## src/rtl/mips_ctrl_pkg.sv

```systemverilog
// rtl/mips_ctrl_pkg.sv - shared types and encodings for the multicycle MIPS control FSM
//
// Purpose: state enumeration, opcode constants, ALU selector codes and
// datapath mux codes used by mips_mc_ctrl and mips_imm_alusel.
// Ports: none (package).

package mips_ctrl_pkg;

    // Encoding order is also the value visible on the State debug port.
    typedef enum logic [3:0] {
        IDLE     = 4'd0,
        FETCH    = 4'd1,
        DECODE   = 4'd2,
        MEM_ADDR = 4'd3,
        MEM_RD   = 4'd4,
        MEM_WB   = 4'd5,
        MEM_WR   = 4'd6,
        EXEC_R   = 4'd7,
        WB_R     = 4'd8,
        EXEC_I   = 4'd9,
        WB_I     = 4'd10,
        BRANCH   = 4'd11,
        JUMP     = 4'd12,
        TRAP     = 4'd13
    } state_t;

    localparam logic [5:0] OP_RTYPE = 6'b000000;
    localparam logic [5:0] OP_LW    = 6'b100011;
    localparam logic [5:0] OP_SW    = 6'b101011;
    localparam logic [5:0] OP_BEQ   = 6'b000100;
    localparam logic [5:0] OP_J     = 6'b000010;
    localparam logic [5:0] OP_ADDI  = 6'b001000;
    localparam logic [5:0] OP_ANDI  = 6'b001100;
    localparam logic [5:0] OP_ORI   = 6'b001101;
    localparam logic [5:0] OP_SLTI  = 6'b001010;

    localparam logic [2:0] ALU_FUNCT = 3'b000;
    localparam logic [2:0] ALU_ADD   = 3'b001;
    localparam logic [2:0] ALU_SUB   = 3'b010;
    localparam logic [2:0] ALU_AND   = 3'b011;
    localparam logic [2:0] ALU_OR    = 3'b100;
    localparam logic [2:0] ALU_SLT   = 3'b101;

    localparam logic [1:0] SRCB_REGB    = 2'b00;
    localparam logic [1:0] SRCB_FOUR    = 2'b01;
    localparam logic [1:0] SRCB_IMM     = 2'b10;
    localparam logic [1:0] SRCB_IMM_SH2 = 2'b11;

    localparam logic [1:0] PCSRC_ALU    = 2'b00;
    localparam logic [1:0] PCSRC_ALUOUT = 2'b01;
    localparam logic [1:0] PCSRC_JUMP   = 2'b10;

    // Dispatch out of DECODE; anything not recognised lands in TRAP.
    function automatic state_t decode_dispatch(input logic [5:0] opcode);
        state_t nxt;
        case (opcode)
            OP_RTYPE:                         nxt = EXEC_R;
            OP_LW, OP_SW:                     nxt = MEM_ADDR;
            OP_BEQ:                           nxt = BRANCH;
            OP_J:                             nxt = JUMP;
            OP_ADDI, OP_ANDI, OP_ORI, OP_SLTI: nxt = EXEC_I;
            default:                          nxt = TRAP;
        endcase
        return nxt;
    endfunction

endpackage

```

## src/rtl/mips_imm_alusel.sv

```systemverilog
// rtl/mips_imm_alusel.sv - opcode to ALU selector map for immediate-type instructions
//
// Purpose: combinational choice of the ALU operation used in EXEC_I.
// Ports:
//   opcode  in  6  instruction opcode field (held stable by the IR)
//   alu_sel out 3  ALU selector for the immediate operation

module mips_imm_alusel
    import mips_ctrl_pkg::*;
(
    input  logic [5:0] opcode,
    output logic [2:0] alu_sel
);

    // addi and any non-immediate opcode fall back to ADD; the control FSM
    // only consumes this value while in EXEC_I.
    always_comb begin
        alu_sel = ALU_ADD;
        case (opcode)
            OP_ANDI: alu_sel = ALU_AND;
            OP_ORI:  alu_sel = ALU_OR;
            OP_SLTI: alu_sel = ALU_SLT;
            default: alu_sel = ALU_ADD;
        endcase
    end

endmodule

```

## src/rtl/mips_mc_ctrl.sv

```systemverilog
// rtl/mips_mc_ctrl.sv - main control FSM for the multicycle MIPS datapath
//
// Purpose: sequences fetch/decode/execute/memory/writeback, drives datapath
// mux selects and enables, counts retired instructions, traps on bad opcodes.
// Ports:
//   clk, rst_n        clock (rising edge), asynchronous active-low reset
//   Opcode[5:0]       IR[31:26]
//   Zero              ALU zero flag (consumed by datapath via PcWriteCond)
//   MemReady          memory access completes in the cycle it is 1
//   PcWrite, PcWriteCond, IorD, MemRead, MemWrite, IrWrite,
//   MemToReg, RegDst, RegWrite, AluSrcA, AluSrcB[1:0], PcSrc[1:0],
//   AluSel[2:0]       datapath controls
//   Retire            one-cycle pulse when an instruction completes
//   InstrCount        retired instruction count, wraps modulo 2^CNT_W
//   Illegal           sticky illegal-opcode flag
//   State[3:0]        current state for debug

module mips_mc_ctrl
    import mips_ctrl_pkg::*;
#(
    parameter int CNT_W = 32
) (
    input  logic             clk,
    input  logic             rst_n,
    input  logic [5:0]       Opcode,
    input  logic             Zero,
    input  logic             MemReady,
    output logic             PcWrite,
    output logic             PcWriteCond,
    output logic             IorD,
    output logic             MemRead,
    output logic             MemWrite,
    output logic             IrWrite,
    output logic             MemToReg,
    output logic             RegDst,
    output logic             RegWrite,
    output logic             AluSrcA,
    output logic [1:0]       AluSrcB,
    output logic [1:0]       PcSrc,
    output logic [2:0]       AluSel,
    output logic             Retire,
    output logic [CNT_W-1:0] InstrCount,
    output logic             Illegal,
    output logic [3:0]       State
);

    state_t     state;
    state_t     next_state;
    logic [2:0] imm_alu_sel;

    // Zero is only meaningful to the datapath (gated by PcWriteCond there).
    logic unused_zero;
    assign unused_zero = Zero;

    mips_imm_alusel u_imm_alusel (
        .opcode  (Opcode),
        .alu_sel (imm_alu_sel)
    );

    always_ff @(posedge clk or negedge rst_n) begin
        if (!rst_n) begin
            state <= IDLE;
        end else begin
            state <= next_state;
        end
    end

    always_ff @(posedge clk or negedge rst_n) begin
        if (!rst_n) begin
            InstrCount <= '0;
        end else if (Retire) begin
            InstrCount <= InstrCount + CNT_W'(1);
        end
    end

    // TRAP is absorbing, so setting on entry is equivalent to sticky.
    always_ff @(posedge clk or negedge rst_n) begin
        if (!rst_n) begin
            Illegal <= 1'b0;
        end else if (next_state == TRAP) begin
            Illegal <= 1'b1;
        end
    end

    assign State = state;

    always_comb begin
        next_state  = state;
        PcWrite     = 1'b0;
        PcWriteCond = 1'b0;
        IorD        = 1'b0;
        MemRead     = 1'b0;
        MemWrite    = 1'b0;
        IrWrite     = 1'b0;
        MemToReg    = 1'b0;
        RegDst      = 1'b0;
        RegWrite    = 1'b0;
        AluSrcA     = 1'b0;
        AluSrcB     = SRCB_REGB;
        PcSrc       = PCSRC_ALU;
        AluSel      = ALU_FUNCT;
        Retire      = 1'b0;

        case (state)
            IDLE: begin
                next_state = FETCH;
            end
            FETCH: begin
                // PC+4 is computed every cycle; it is only committed with the IR.
                MemRead = 1'b1;
                AluSrcB = SRCB_FOUR;
                AluSel  = ALU_ADD;
                if (MemReady) begin
                    IrWrite    = 1'b1;
                    PcWrite    = 1'b1;
                    next_state = DECODE;
                end
            end
            DECODE: begin
                // Speculative branch target into ALUOut.
                AluSrcB    = SRCB_IMM_SH2;
                AluSel     = ALU_ADD;
                next_state = decode_dispatch(Opcode);
            end
            MEM_ADDR: begin
                AluSrcA    = 1'b1;
                AluSrcB    = SRCB_IMM;
                AluSel     = ALU_ADD;
                next_state = (Opcode == OP_SW) ? MEM_WR : MEM_RD;
            end
            MEM_RD: begin
                MemRead = 1'b1;
                IorD    = 1'b1;
                if (MemReady) begin
                    next_state = MEM_WB;
                end
            end
            MEM_WB: begin
                MemToReg   = 1'b1;
                RegWrite   = 1'b1;
                Retire     = 1'b1;
                next_state = FETCH;
            end
            MEM_WR: begin
                MemWrite = 1'b1;
                IorD     = 1'b1;
                if (MemReady) begin
                    Retire     = 1'b1;
                    next_state = FETCH;
                end
            end
            EXEC_R: begin
                AluSrcA    = 1'b1;
                AluSel     = ALU_FUNCT;
                next_state = WB_R;
            end
            WB_R: begin
                RegDst     = 1'b1;
                RegWrite   = 1'b1;
                Retire     = 1'b1;
                next_state = FETCH;
            end
            EXEC_I: begin
                AluSrcA    = 1'b1;
                AluSrcB    = SRCB_IMM;
                AluSel     = imm_alu_sel;
                next_state = WB_I;
            end
            WB_I: begin
                RegWrite   = 1'b1;
                Retire     = 1'b1;
                next_state = FETCH;
            end
            BRANCH: begin
                AluSrcA     = 1'b1;
                AluSel      = ALU_SUB;
                PcWriteCond = 1'b1;
                PcSrc       = PCSRC_ALUOUT;
                Retire      = 1'b1;
                next_state  = FETCH;
            end
            JUMP: begin
                PcWrite    = 1'b1;
                PcSrc      = PCSRC_JUMP;
                Retire     = 1'b1;
                next_state = FETCH;
            end
            TRAP: begin
                next_state = TRAP;
            end
            default: begin
                next_state = IDLE;
            end
        endcase
    end

endmodule

```

## config.mk

```make
export PLATFORM = asap7
export DESIGN_NAME = mips_mc_ctrl
export DESIGN_NICKNAME = d
export VERILOG_FILES = /design/src/rtl/mips_ctrl_pkg.sv /design/src/rtl/mips_imm_alusel.sv /design/src/rtl/mips_mc_ctrl.sv
export SDC_FILE = /design/constraint.sdc
export NUM_CORES = 1
export LEC_CHECK = 0
export BUFFER_PORTS_ARGS = -buffer_cell BUFx2_ASAP7_75t_R
export CAP_MARGIN = 10
export CORE_AREA = 0.5 0.5 8.5 8.7
export CORNER = TC
export CTS_BUF_LIST = BUFx4_ASAP7_75t_R
export DETAILED_ROUTE_END_ITERATION = 10
export DIE_AREA = 0 0 9 9.2
export PLACE_DENSITY_LB_ADDON = 0.05
export SLEW_MARGIN = 10
export SYNTH_ARGS = -nofsm -noshare
export SYNTH_HDL_FRONTEND = slang
export SYNTH_HIERARCHICAL = 1
export SYNTH_MINIMUM_KEEP_SIZE = 0
export SYNTH_SLANG_ARGS = --single-unit
```

## constraint.sdc

```tcl
# times in ps, capacitances in fF
create_clock -name clk -period 570 [get_ports clk]
set_input_delay 28.5 -clock clk [delete_from_list [all_inputs] [get_ports clk]]
set_output_delay 28.5 -clock clk [all_outputs]
set_load 2 [all_outputs]
```

==> results of run 1 <==
## per-layer routing
layer | global-route usage | wire [µm] | share of wire
M7 | 0 | 0 | 0
M6 | 0 | 0 | 0
M5 | 0.0300 | 22 | 0.039
M4 | 0.0276 | 49 | 0.088
M3 | 0.171 | 269 | 0.48
M2 | 0.211 | 217 | 0.39
## power by group through the flow
stage | Sequential (mW) | Combinational, mW | Clock [mW]
6_report | 0.106 | 0.128 | 0.0442
5_1_grt | 0.108 | 0.135 | 0.0471
4_1_cts | 0.106 | 0.129 | 0.0449
3_5_place_dp | 0.108 | 0.129 | 0
3_3_place_gp | 0.109 | 0.128 | 0
2_1_floorplan | 0.0968 | 0.109 | 0
## registers in the layout, indices dropped and copies added (netlist names)
signal / cells
InstrCount: 32
State: 4
Illegal: 1
## cell type report
class,count,share of cell area
clock buffers,5,0.0123
clock inverters,3,0.00526
inverters,47,0.0505
multi-input cells,147,0.404
flip-flops and latches,37,0.337
well taps,60,0.0420
tie cells,37,0.0389
repair buffers,63,0.110
## layout by cell type, fill, tap and decap left out, types with 8 or more instances in the layout
| master | n |
|---|---|
| AND2x2 | 13 |
| XNOR2x2 | 21 |
| AND3x1 | 11 |
| AO21x1 | 10 |
| TIEHIx1 | 37 |
| INVx1 | 44 |
| OR3x1 | 15 |
| OR4x1 | 17 |
| BUFx2 | 63 |
| DFFASRHQNx1 | 37 |
| OR2x2 | 8 |
| OR5x1 | 8 |
## cells by family after synthesis
group / share of synthesized area
AND/OR/NAND/NOR: 0.243
buffers and inverters: 0.0930
flip-flops: 0.412
AO/OA/AOI/OAI: 0.111
XOR/XNOR: 0.140
other: 0.00129
## final timing paths
check	end	slack [ps]	startpoint	depth (start not counted)
max	InstrCount[15]	196	State[1]	6
min	InstrCount[12]	-0.9	rst_n	1
max reg2reg	InstrCount[15]	196	State[1]	6
min reg2reg	Illegal	64	Illegal	2
max in group asynchronous	InstrCount[2]	537	rst_n	1
min in group clk	State[2]	17	Opcode[4]	3
==> results.cfg, run 1 <==
[final_layout]
postLayoutCellArea_um2 = 41.6
nNetsFinal = 348
regArea_um2 = 14.0
post-route-util = 0.647
fillers = 399
area_growth_pct = 22.3
antenna_cells = 0
drive_gt1_frac = 0.383
multi_input_comb_area_um2 = 16.8
instances_no_fill = 399

[clock_network]
cts_tree = built
cts_setup_buffers = 0
cts_max_level = 2
clock_path_buffers = 2
numCtsBuffers = 5
clkLatencyLatePin_ps = 55
clk_pin_slew_ps = 22
post_cts_resized = 0
clock_sinks = 37
cts-hold-fix-buffers = 0
clockRootBuffer = BUFx4

[power]
pwr-share-comb = 0.459
internal_power_mw = 0.167
sw_frac_of_total = 0.398
p_leak_nw = 33.8
power_frac_seq = 0.382
power_switching_mw = 0.111
vdd_ir_drop_max_mv = 1.47
p_total_mw = 0.278
power_density_nw_per_um2 = 6690
pwr-share-clk = 0.159

[route]
routed_wirelength_um = 558
wire_per_inst_um = 1.40
dr.first_iter.drc_count = 40
via_count = 2391
drc = 0
antenna_left = 0
via_per_inst = 5.99
drt_pre_antenna_iters = 3

[timing]
tns_ps = 0
worst_slew_margin_rel = 0.488
fin_ws_ps = 196
post-route-min-period_ps = 374
drv_slew = 0
hold_violations = 4
hold_ws_ps = -0.906
finalSetupViolCount = 0
fin_crit_sh = 0.656
fmax_ghz = 2.67
grt_setup_unrepaired = false
tightest_slew_ps = 164
finalClockSkew_ps = 3.62

[global_route]
grt_usage = 0.0891
grt.overflow.total = 0
grt_max_degree = 38
grt_first_pass_wirelength_um = 958
grt_pass1_vias = 2268

[logic_synthesis]
yosysMostFrequentCell = INVx1
syn_inst = 245
synthArstFlopShare = 1.00
synth_area_um2 = 34.0
yosys_warnings = 33
ys_seq_elements = 37
ys_seq_area_frac = 0.412
avgSynthCellArea_um2 = 0.139
yosys.area.top_type_share = 0.412
ys_types = 33
yosys.area.top_type = DFFASRHQNx1
yosys-top-cells-count = INVx1 (44), DFFASRHQNx1 (37), XNOR2x2 (21), OR4x1 (17), OR3x1 (15)
synth.area.top_cells = DFFASRHQNx1 (41%), XNOR2x2 (9.9%), INVx1 (5.7%)
synth-main-ff-cell = DFFASRHQNx1

[worst_setup_path]
cpLargestDelayFamily = flip-flops
critPathLaunchType = flip-flop
arrival_ps = 415
slowest_stage = DFFASRHQNx1
crit_path_max_fanout = 22
crit_type = flip-flop to flip-flop
path_buf_inv = 1
required_ps = 611
cp_slowest_stage_delay_ps = 112
cp_cell_sequence = INVx2, NAND2x1, AO21x1, AO21x2, OR5x1, XNOR2x2
end_kind = flip-flop

[status]
violations = negative hold slack
status = finished with violations

[die]
die_h_um = 9.20
die_area_um2 = 82.8
start_util = 0.529
rows = 30
dieWidth_um = 9
pin_count = 65
coreArea_um2 = 64.3

[place]
portBuffers = 63
dpl-instance-area_um2 = 40.9
routabilityCongestion = 0.516
dp_cells = 391
dp_slack_ps = 203
dp_hpwl_um = 425

[job]
cap_violations = 0

[min_path]
hp-class = input pin to asynchronous set/reset pin
No activity file was read; power rests on OpenSTA's default activity.
==> run 2: changes to the inputs <==
Settings changed: ABC_AREA set to 1, CORE_AREA 0.5 0.5 8.5 8.7 to 0.5 0.5 9.6 9.8, DIE_AREA 0 0 9 9.2 to 0 0 10.1 10.3.
Clock period 570 ps to 300 ps, I/O delays scaled along.
==> results.cfg, run 2 <==
[clock_network]
clk_pin_slew_ps = 22
cts_max_level = 2
cts_tree = built
clock_path_buffers = 2
clock_sinks = 37
clockRootBuffer = BUFx4
numCtsBuffers = 5
clkLatencyLatePin_ps = 55

[final_layout]
top_register = InstrCount
largest_reg_flops = 32
area_growth_pct = 30.7
post-route-util = 0.658
antenna_cells = 0
instances_no_fill = 533
final_cell_mix = INVx1 (63), BUFx2 (62), NAND2x1 (41)
final_common_cell = INVx1
postLayoutCellArea_um2 = 54.5
nNetsFinal = 474
drive_gt1_frac = 0.378

[logic_synthesis]
ys_seq_area_frac = 0.336
ys_types = 29
syn_inst = 322
yosys_warnings = 33
yosys.area.top_type_share = 0.336
synth.area.top_cells = DFFASRHQNx1 (34%), NAND2x1 (9.7%), NOR2x1 (8.2%)
synth-main-ff-cell = DFFASRHQNx1
yosys-top-cells-count = INVx1 (63), NAND2x1 (46), NOR2x1 (39), DFFASRHQNx1 (37), XOR2x2 (20)
synthArstFlopShare = 1.00
yosysMostFrequentCell = INVx1
ys_seq_elements = 37
avgSynthCellArea_um2 = 0.130
synth_area_um2 = 41.7
yosys.area.top_type = DFFASRHQNx1

[global_route]
grt_pass1_vias = 2989
grt.overflow.total = 0
grt_usage = 0.0932
grt_first_pass_wirelength_um = 1270
grt_max_degree = 38

[route]
drt-m2-wl_um = 302
drc = 0
antenna_left = 0
wl_m4_um = 50
routed_wirelength_um = 757
dr.first_iter.drc_count = 30
drt_pre_antenna_iters = 3
via_per_inst = 5.68
via_count = 3027
dr_wl_m3_um = 380
wire_per_inst_um = 1.42

[worst_setup_path]
end_kind = flip-flop
rr_endpoint = InstrCount[8]
crit_type = flip-flop to flip-flop
critPathLaunch = State[2]
r2r-start = State[2]
reg2regPathDepth = 10
required_ps = 338
arrival_ps = 342
crit_path_max_fanout = 4
critPathLaunchType = flip-flop
r2r_slack_ps = -4

[die]
die_h_um = 10.3
dieWidth_um = 10.1
rows = 34
pin_count = 65
start_util = 0.504
coreArea_um2 = 82.8
die_area_um2 = 104

[place]
dp_cells = 507
dp_hpwl_um = 617
routabilityCongestion = 0.535
dp_slack_ps = -2.70
portBuffers = 63
dpl-instance-area_um2 = 51.5

[status]
violations = negative setup slack
status = finished with violations

[timing]
finalClockSkew_ps = 3.68
drv_slew = 0
fmax_ghz = 3.29
tightest_slew_ps = 167
hold_violations = 0
finalSetupViolCount = 2
fin_crit_sh = 1.01
post-route-min-period_ps = 304
fin_ws_ps = -3.51
grt_setup_unrepaired = true
tns_ps = -5.22
worst_slew_margin_rel = 0.478

[min_path]
hp-class = input pin to flip-flop
min_from = MemReady
hold_depth = 4
holdPathEnd = State[0]

[power]
p_leak_nw = 47.2
power_density_nw_per_um2 = 13700
vdd_ir_drop_max_mv = 4.41

[job]
cap_violations = 0
-- run 2: cell types whose count changed after synthesis, sizes merged, moves of 10 or more --
cell	delta
NOR2	+43
INV	+22
NAND3	+12
NAND2	+47
OR4	-17
OR3	-10
XOR2	+23
BUF	-11
XNOR2	-28
-- run 2: logic make-up after synthesis --
| kind of cell | share of synthesized area |
|---|---|
| other cells | 0.00105 |
| simple gates | 0.398 |
| flops | 0.336 |
| xor+xnor | 0.0937 |
| buf+inv | 0.0846 |
| compound gates | 0.0864 |
-- run 2: layer usage --
layer	vias up	GRT usage	share of wire
M1	1214	-	-
M2	1637	0.227	0.40
M3	132	0.187	0.50
M4	44	0.0199	0.066
M5	0	0.0210	0.030
M6	0	0	0
M7	-	0	0
-- run 2: what timing repair did --
| item | CTS | global route |
|---|---|---|
| pin swaps | 6 | 9 |
| endpoints found under the setup margin | 7 | 16 |
| endpoints found under the hold margin | 37 | 0 |
| setup buffers | 14 | 4 |
| hold buffers | 1 | 0 |
| gates resized for setup | 3 | 11 |
-- run 2: worst max path at each step --
stage / endpoint / slack (ps) / cells after the start
2_1_floorplan: InstrCount[16] / -11 / 9
3_3_place_gp: InstrCount[28] / 1 / 9
3_5_place_dp: InstrCount[8] / -3 / 8
4_1_cts: InstrCount[16] / -3 / 10
5_1_grt: Retire / -11 / 8
6_report: InstrCount[8] / -4 / 10
-- run 2: cell type report --
type	instances	area, µm²
Tie cell	37	1.62
Tap cell	68	1.98
Timing Repair Buffer	101	8.31
Clock inverter	2	0.131
Clock buffer	6	0.612
Multi-Input combinational cell	213	24.6
Inverter	69	3.19
Sequential cell	37	14.0
Fill cell	486	28.3
-- run 2: critical path, stage by stage (launching register included) --
cell and delay (ps):
DFFASRHQNx1 70, BUFx3 30, NOR2x1 16, NAND2x1 15, NAND2x1 18, NOR2x1 22
NAND2x2 20, BUFx6f 21, BUFx3 22, AND3x1 30, XOR2x1 22
-- run 2: stage by stage --
stage / power (mW) / hold WS (ps)
after detailed placement: 0.589 / 51.3
after global placement: 0.587 / 51.0
final: 0.746 / 0.531
after global routing: 0.775 / 1.50
after floorplan: 0.464 / -6.16
after CTS: 0.723 / 0.561
-- run 2: power breakdown --
| group | switching, mW | internal [mW] |
|---|---|---|
| registers | 0.0175 | 0.144 |
| logic | 0.267 | 0.229 |
| clock network | 0.0494 | 0.0383 |
| total | 0.334 | 0.412 |
==> run 3: changes to the inputs <==
Settings changed: MAX_ROUTING_LAYER set to M5.
Clock period 300 ps to 278 ps, I/O delays scaled along.
==> results.cfg, run 3 (same netlist as run 2, synthesis figures left out) <==
[power]
power_density_nw_per_um2 = 15300
p_leak_nw = 55.4
p_total_mw = 0.898
vdd_ir_drop_max_mv = 4.83

[die]
die_h_um = 10.3
rows = 34
coreArea_um2 = 82.8
start_util = 0.504
dieWidth_um = 10.1
die_area_um2 = 104
pin_count = 65

[final_layout]
postLayoutCellArea_um2 = 58.6
regArea_um2 = 14.0
drive_gt1_frac = 0.444
fillers = 457
area_growth_pct = 40.6
post-route-util = 0.708
largest_reg_flops = 32
antenna_cells = 0
nNetsFinal = 505
multi_input_comb_area_um2 = 25.4
top_register = InstrCount
final_cell_mix = INVx1 (60), BUFx2 (58), BUFx3 (58)
final_common_cell = INVx1

[min_path]
hp-class = input pin to asynchronous set/reset pin

[clock_network]
clock_path_buffers = 2
clk_pin_slew_ps = 24
cts_max_level = 2
numCtsBuffers = 5
clkLatencyLatePin_ps = 56
clockRootBuffer = BUFx4
cts_tree = built
clock_sinks = 37

[worst_setup_path]
end_kind = output pin
required_ps = 264
arrival_ps = 287
reg2regPathDepth = 10
critPathLaunchType = flip-flop
crit_path_max_fanout = 3
crit_type = flip-flop to output pin

[place]
dpl-instance-area_um2 = 54.3
routabilityCongestion = 0.594
portBuffers = 63
dp_hpwl_um = 660

[timing]
drv_slew = 0
finalClockSkew_ps = 3.44
fin_crit_sh = 1.08
fin_ws_ps = -22.7
tightest_slew_ps = 160
finalSetupViolCount = 34
hold_ws_ps = -1.98
post-route-min-period_ps = 301
fmax_ghz = 3.33
grt_setup_unrepaired = true
worst_slew_margin_rel = 0.499
hold_violations = 7

[route]
dr_wl_m3_um = 400
via_count = 3109
drt_pre_antenna_iters = 3
wire_per_inst_um = 1.40
drt-m2-wl_um = 307
drc = 0
antenna_left = 0
routed_wirelength_um = 787
via_per_inst = 5.52
dr.first_iter.drc_count = 21
wl_m4_um = 50

[global_route]
grt.overflow.total = 0
grt_first_pass_wirelength_um = 1310
grt_max_degree = 38
grt_usage = 0.128
grt_pass1_vias = 3021

[job]
cap_violations = 0

[status]
violations = negative hold slack, negative setup slack
status = finished with violations
==> run 3: repair_timing <==
item | 4_1_cts | 5_1_grt
setup buffers | 9 | 11
endpoints found under the setup margin | 26 | 46
pin swaps | 8 | 16
hold buffers | 2 | 0
cloned | 0 | 0
hold endpoints to repair | 38 | 0
gates resized for setup | 14 | 32
==> run 3: worst max-delay path, stage by stage, from the launching register on <==
cell and delay [ps]:
DFFASRHQNx1 68, BUFx3 27, INVx3 9, NOR2x2 14, BUFx6f 20, NAND2x2 12, NOR2x1 15, BUFx3 24
AO21x1 23, BUFx3 20
==> run 3: worst paths after layout <==
kind                            from             end  slack (ps)
min in group clk           Opcode[2]        State[2]           9
max reg2reg                 State[0]  InstrCount[16]         -16
max in group asynchronous      rst_n   InstrCount[0]         243
max                         State[1]         PcWrite         -23
min                            rst_n  InstrCount[18]          -2
min reg2reg                  Illegal         Illegal          55
==> run 3: power by group <==
| part | switching [mW] | internal, mW |
|---|---|---|
| Clock | 0.0533 | 0.0353 |
| Combinational | 0.320 | 0.315 |
| Sequential | 0.0178 | 0.156 |
==> run 3: final cells by class <==
| cell class | count | share of cell area |
|---|---|---|
| sequential | 37 | 0.239 |
| tap | 68 | 0.0338 |
| timing repair buffer | 132 | 0.200 |
| inverter | 69 | 0.0557 |
| clock buffer | 5 | 0.00870 |
| clock inverter | 2 | 0.00249 |
| tie | 37 | 0.0276 |
| multi-input combinational | 213 | 0.433 |
==> run 3: per-layer routing <==
layer / share of wire / global-route usage
M2: 0.39 / 0.236
M3: 0.51 / 0.192
M4: 0.064 / 0.0231
M5: 0.037 / 0.0298
M6: 0 / -
M7: 0 / -
==> run 3: stage by stage <==
stage / instances / setup slack, ps / TNS [ps]
floorplan: 358 / -32.2 / -473
detailed placement: 536 / -13.9 / -48.6
global route: 563 / -33.7 / -721
finish: 563 / -22.7 / -349
CTS: 553 / -21.9 / -296
global placement: 536 / -8.10 / -18.3
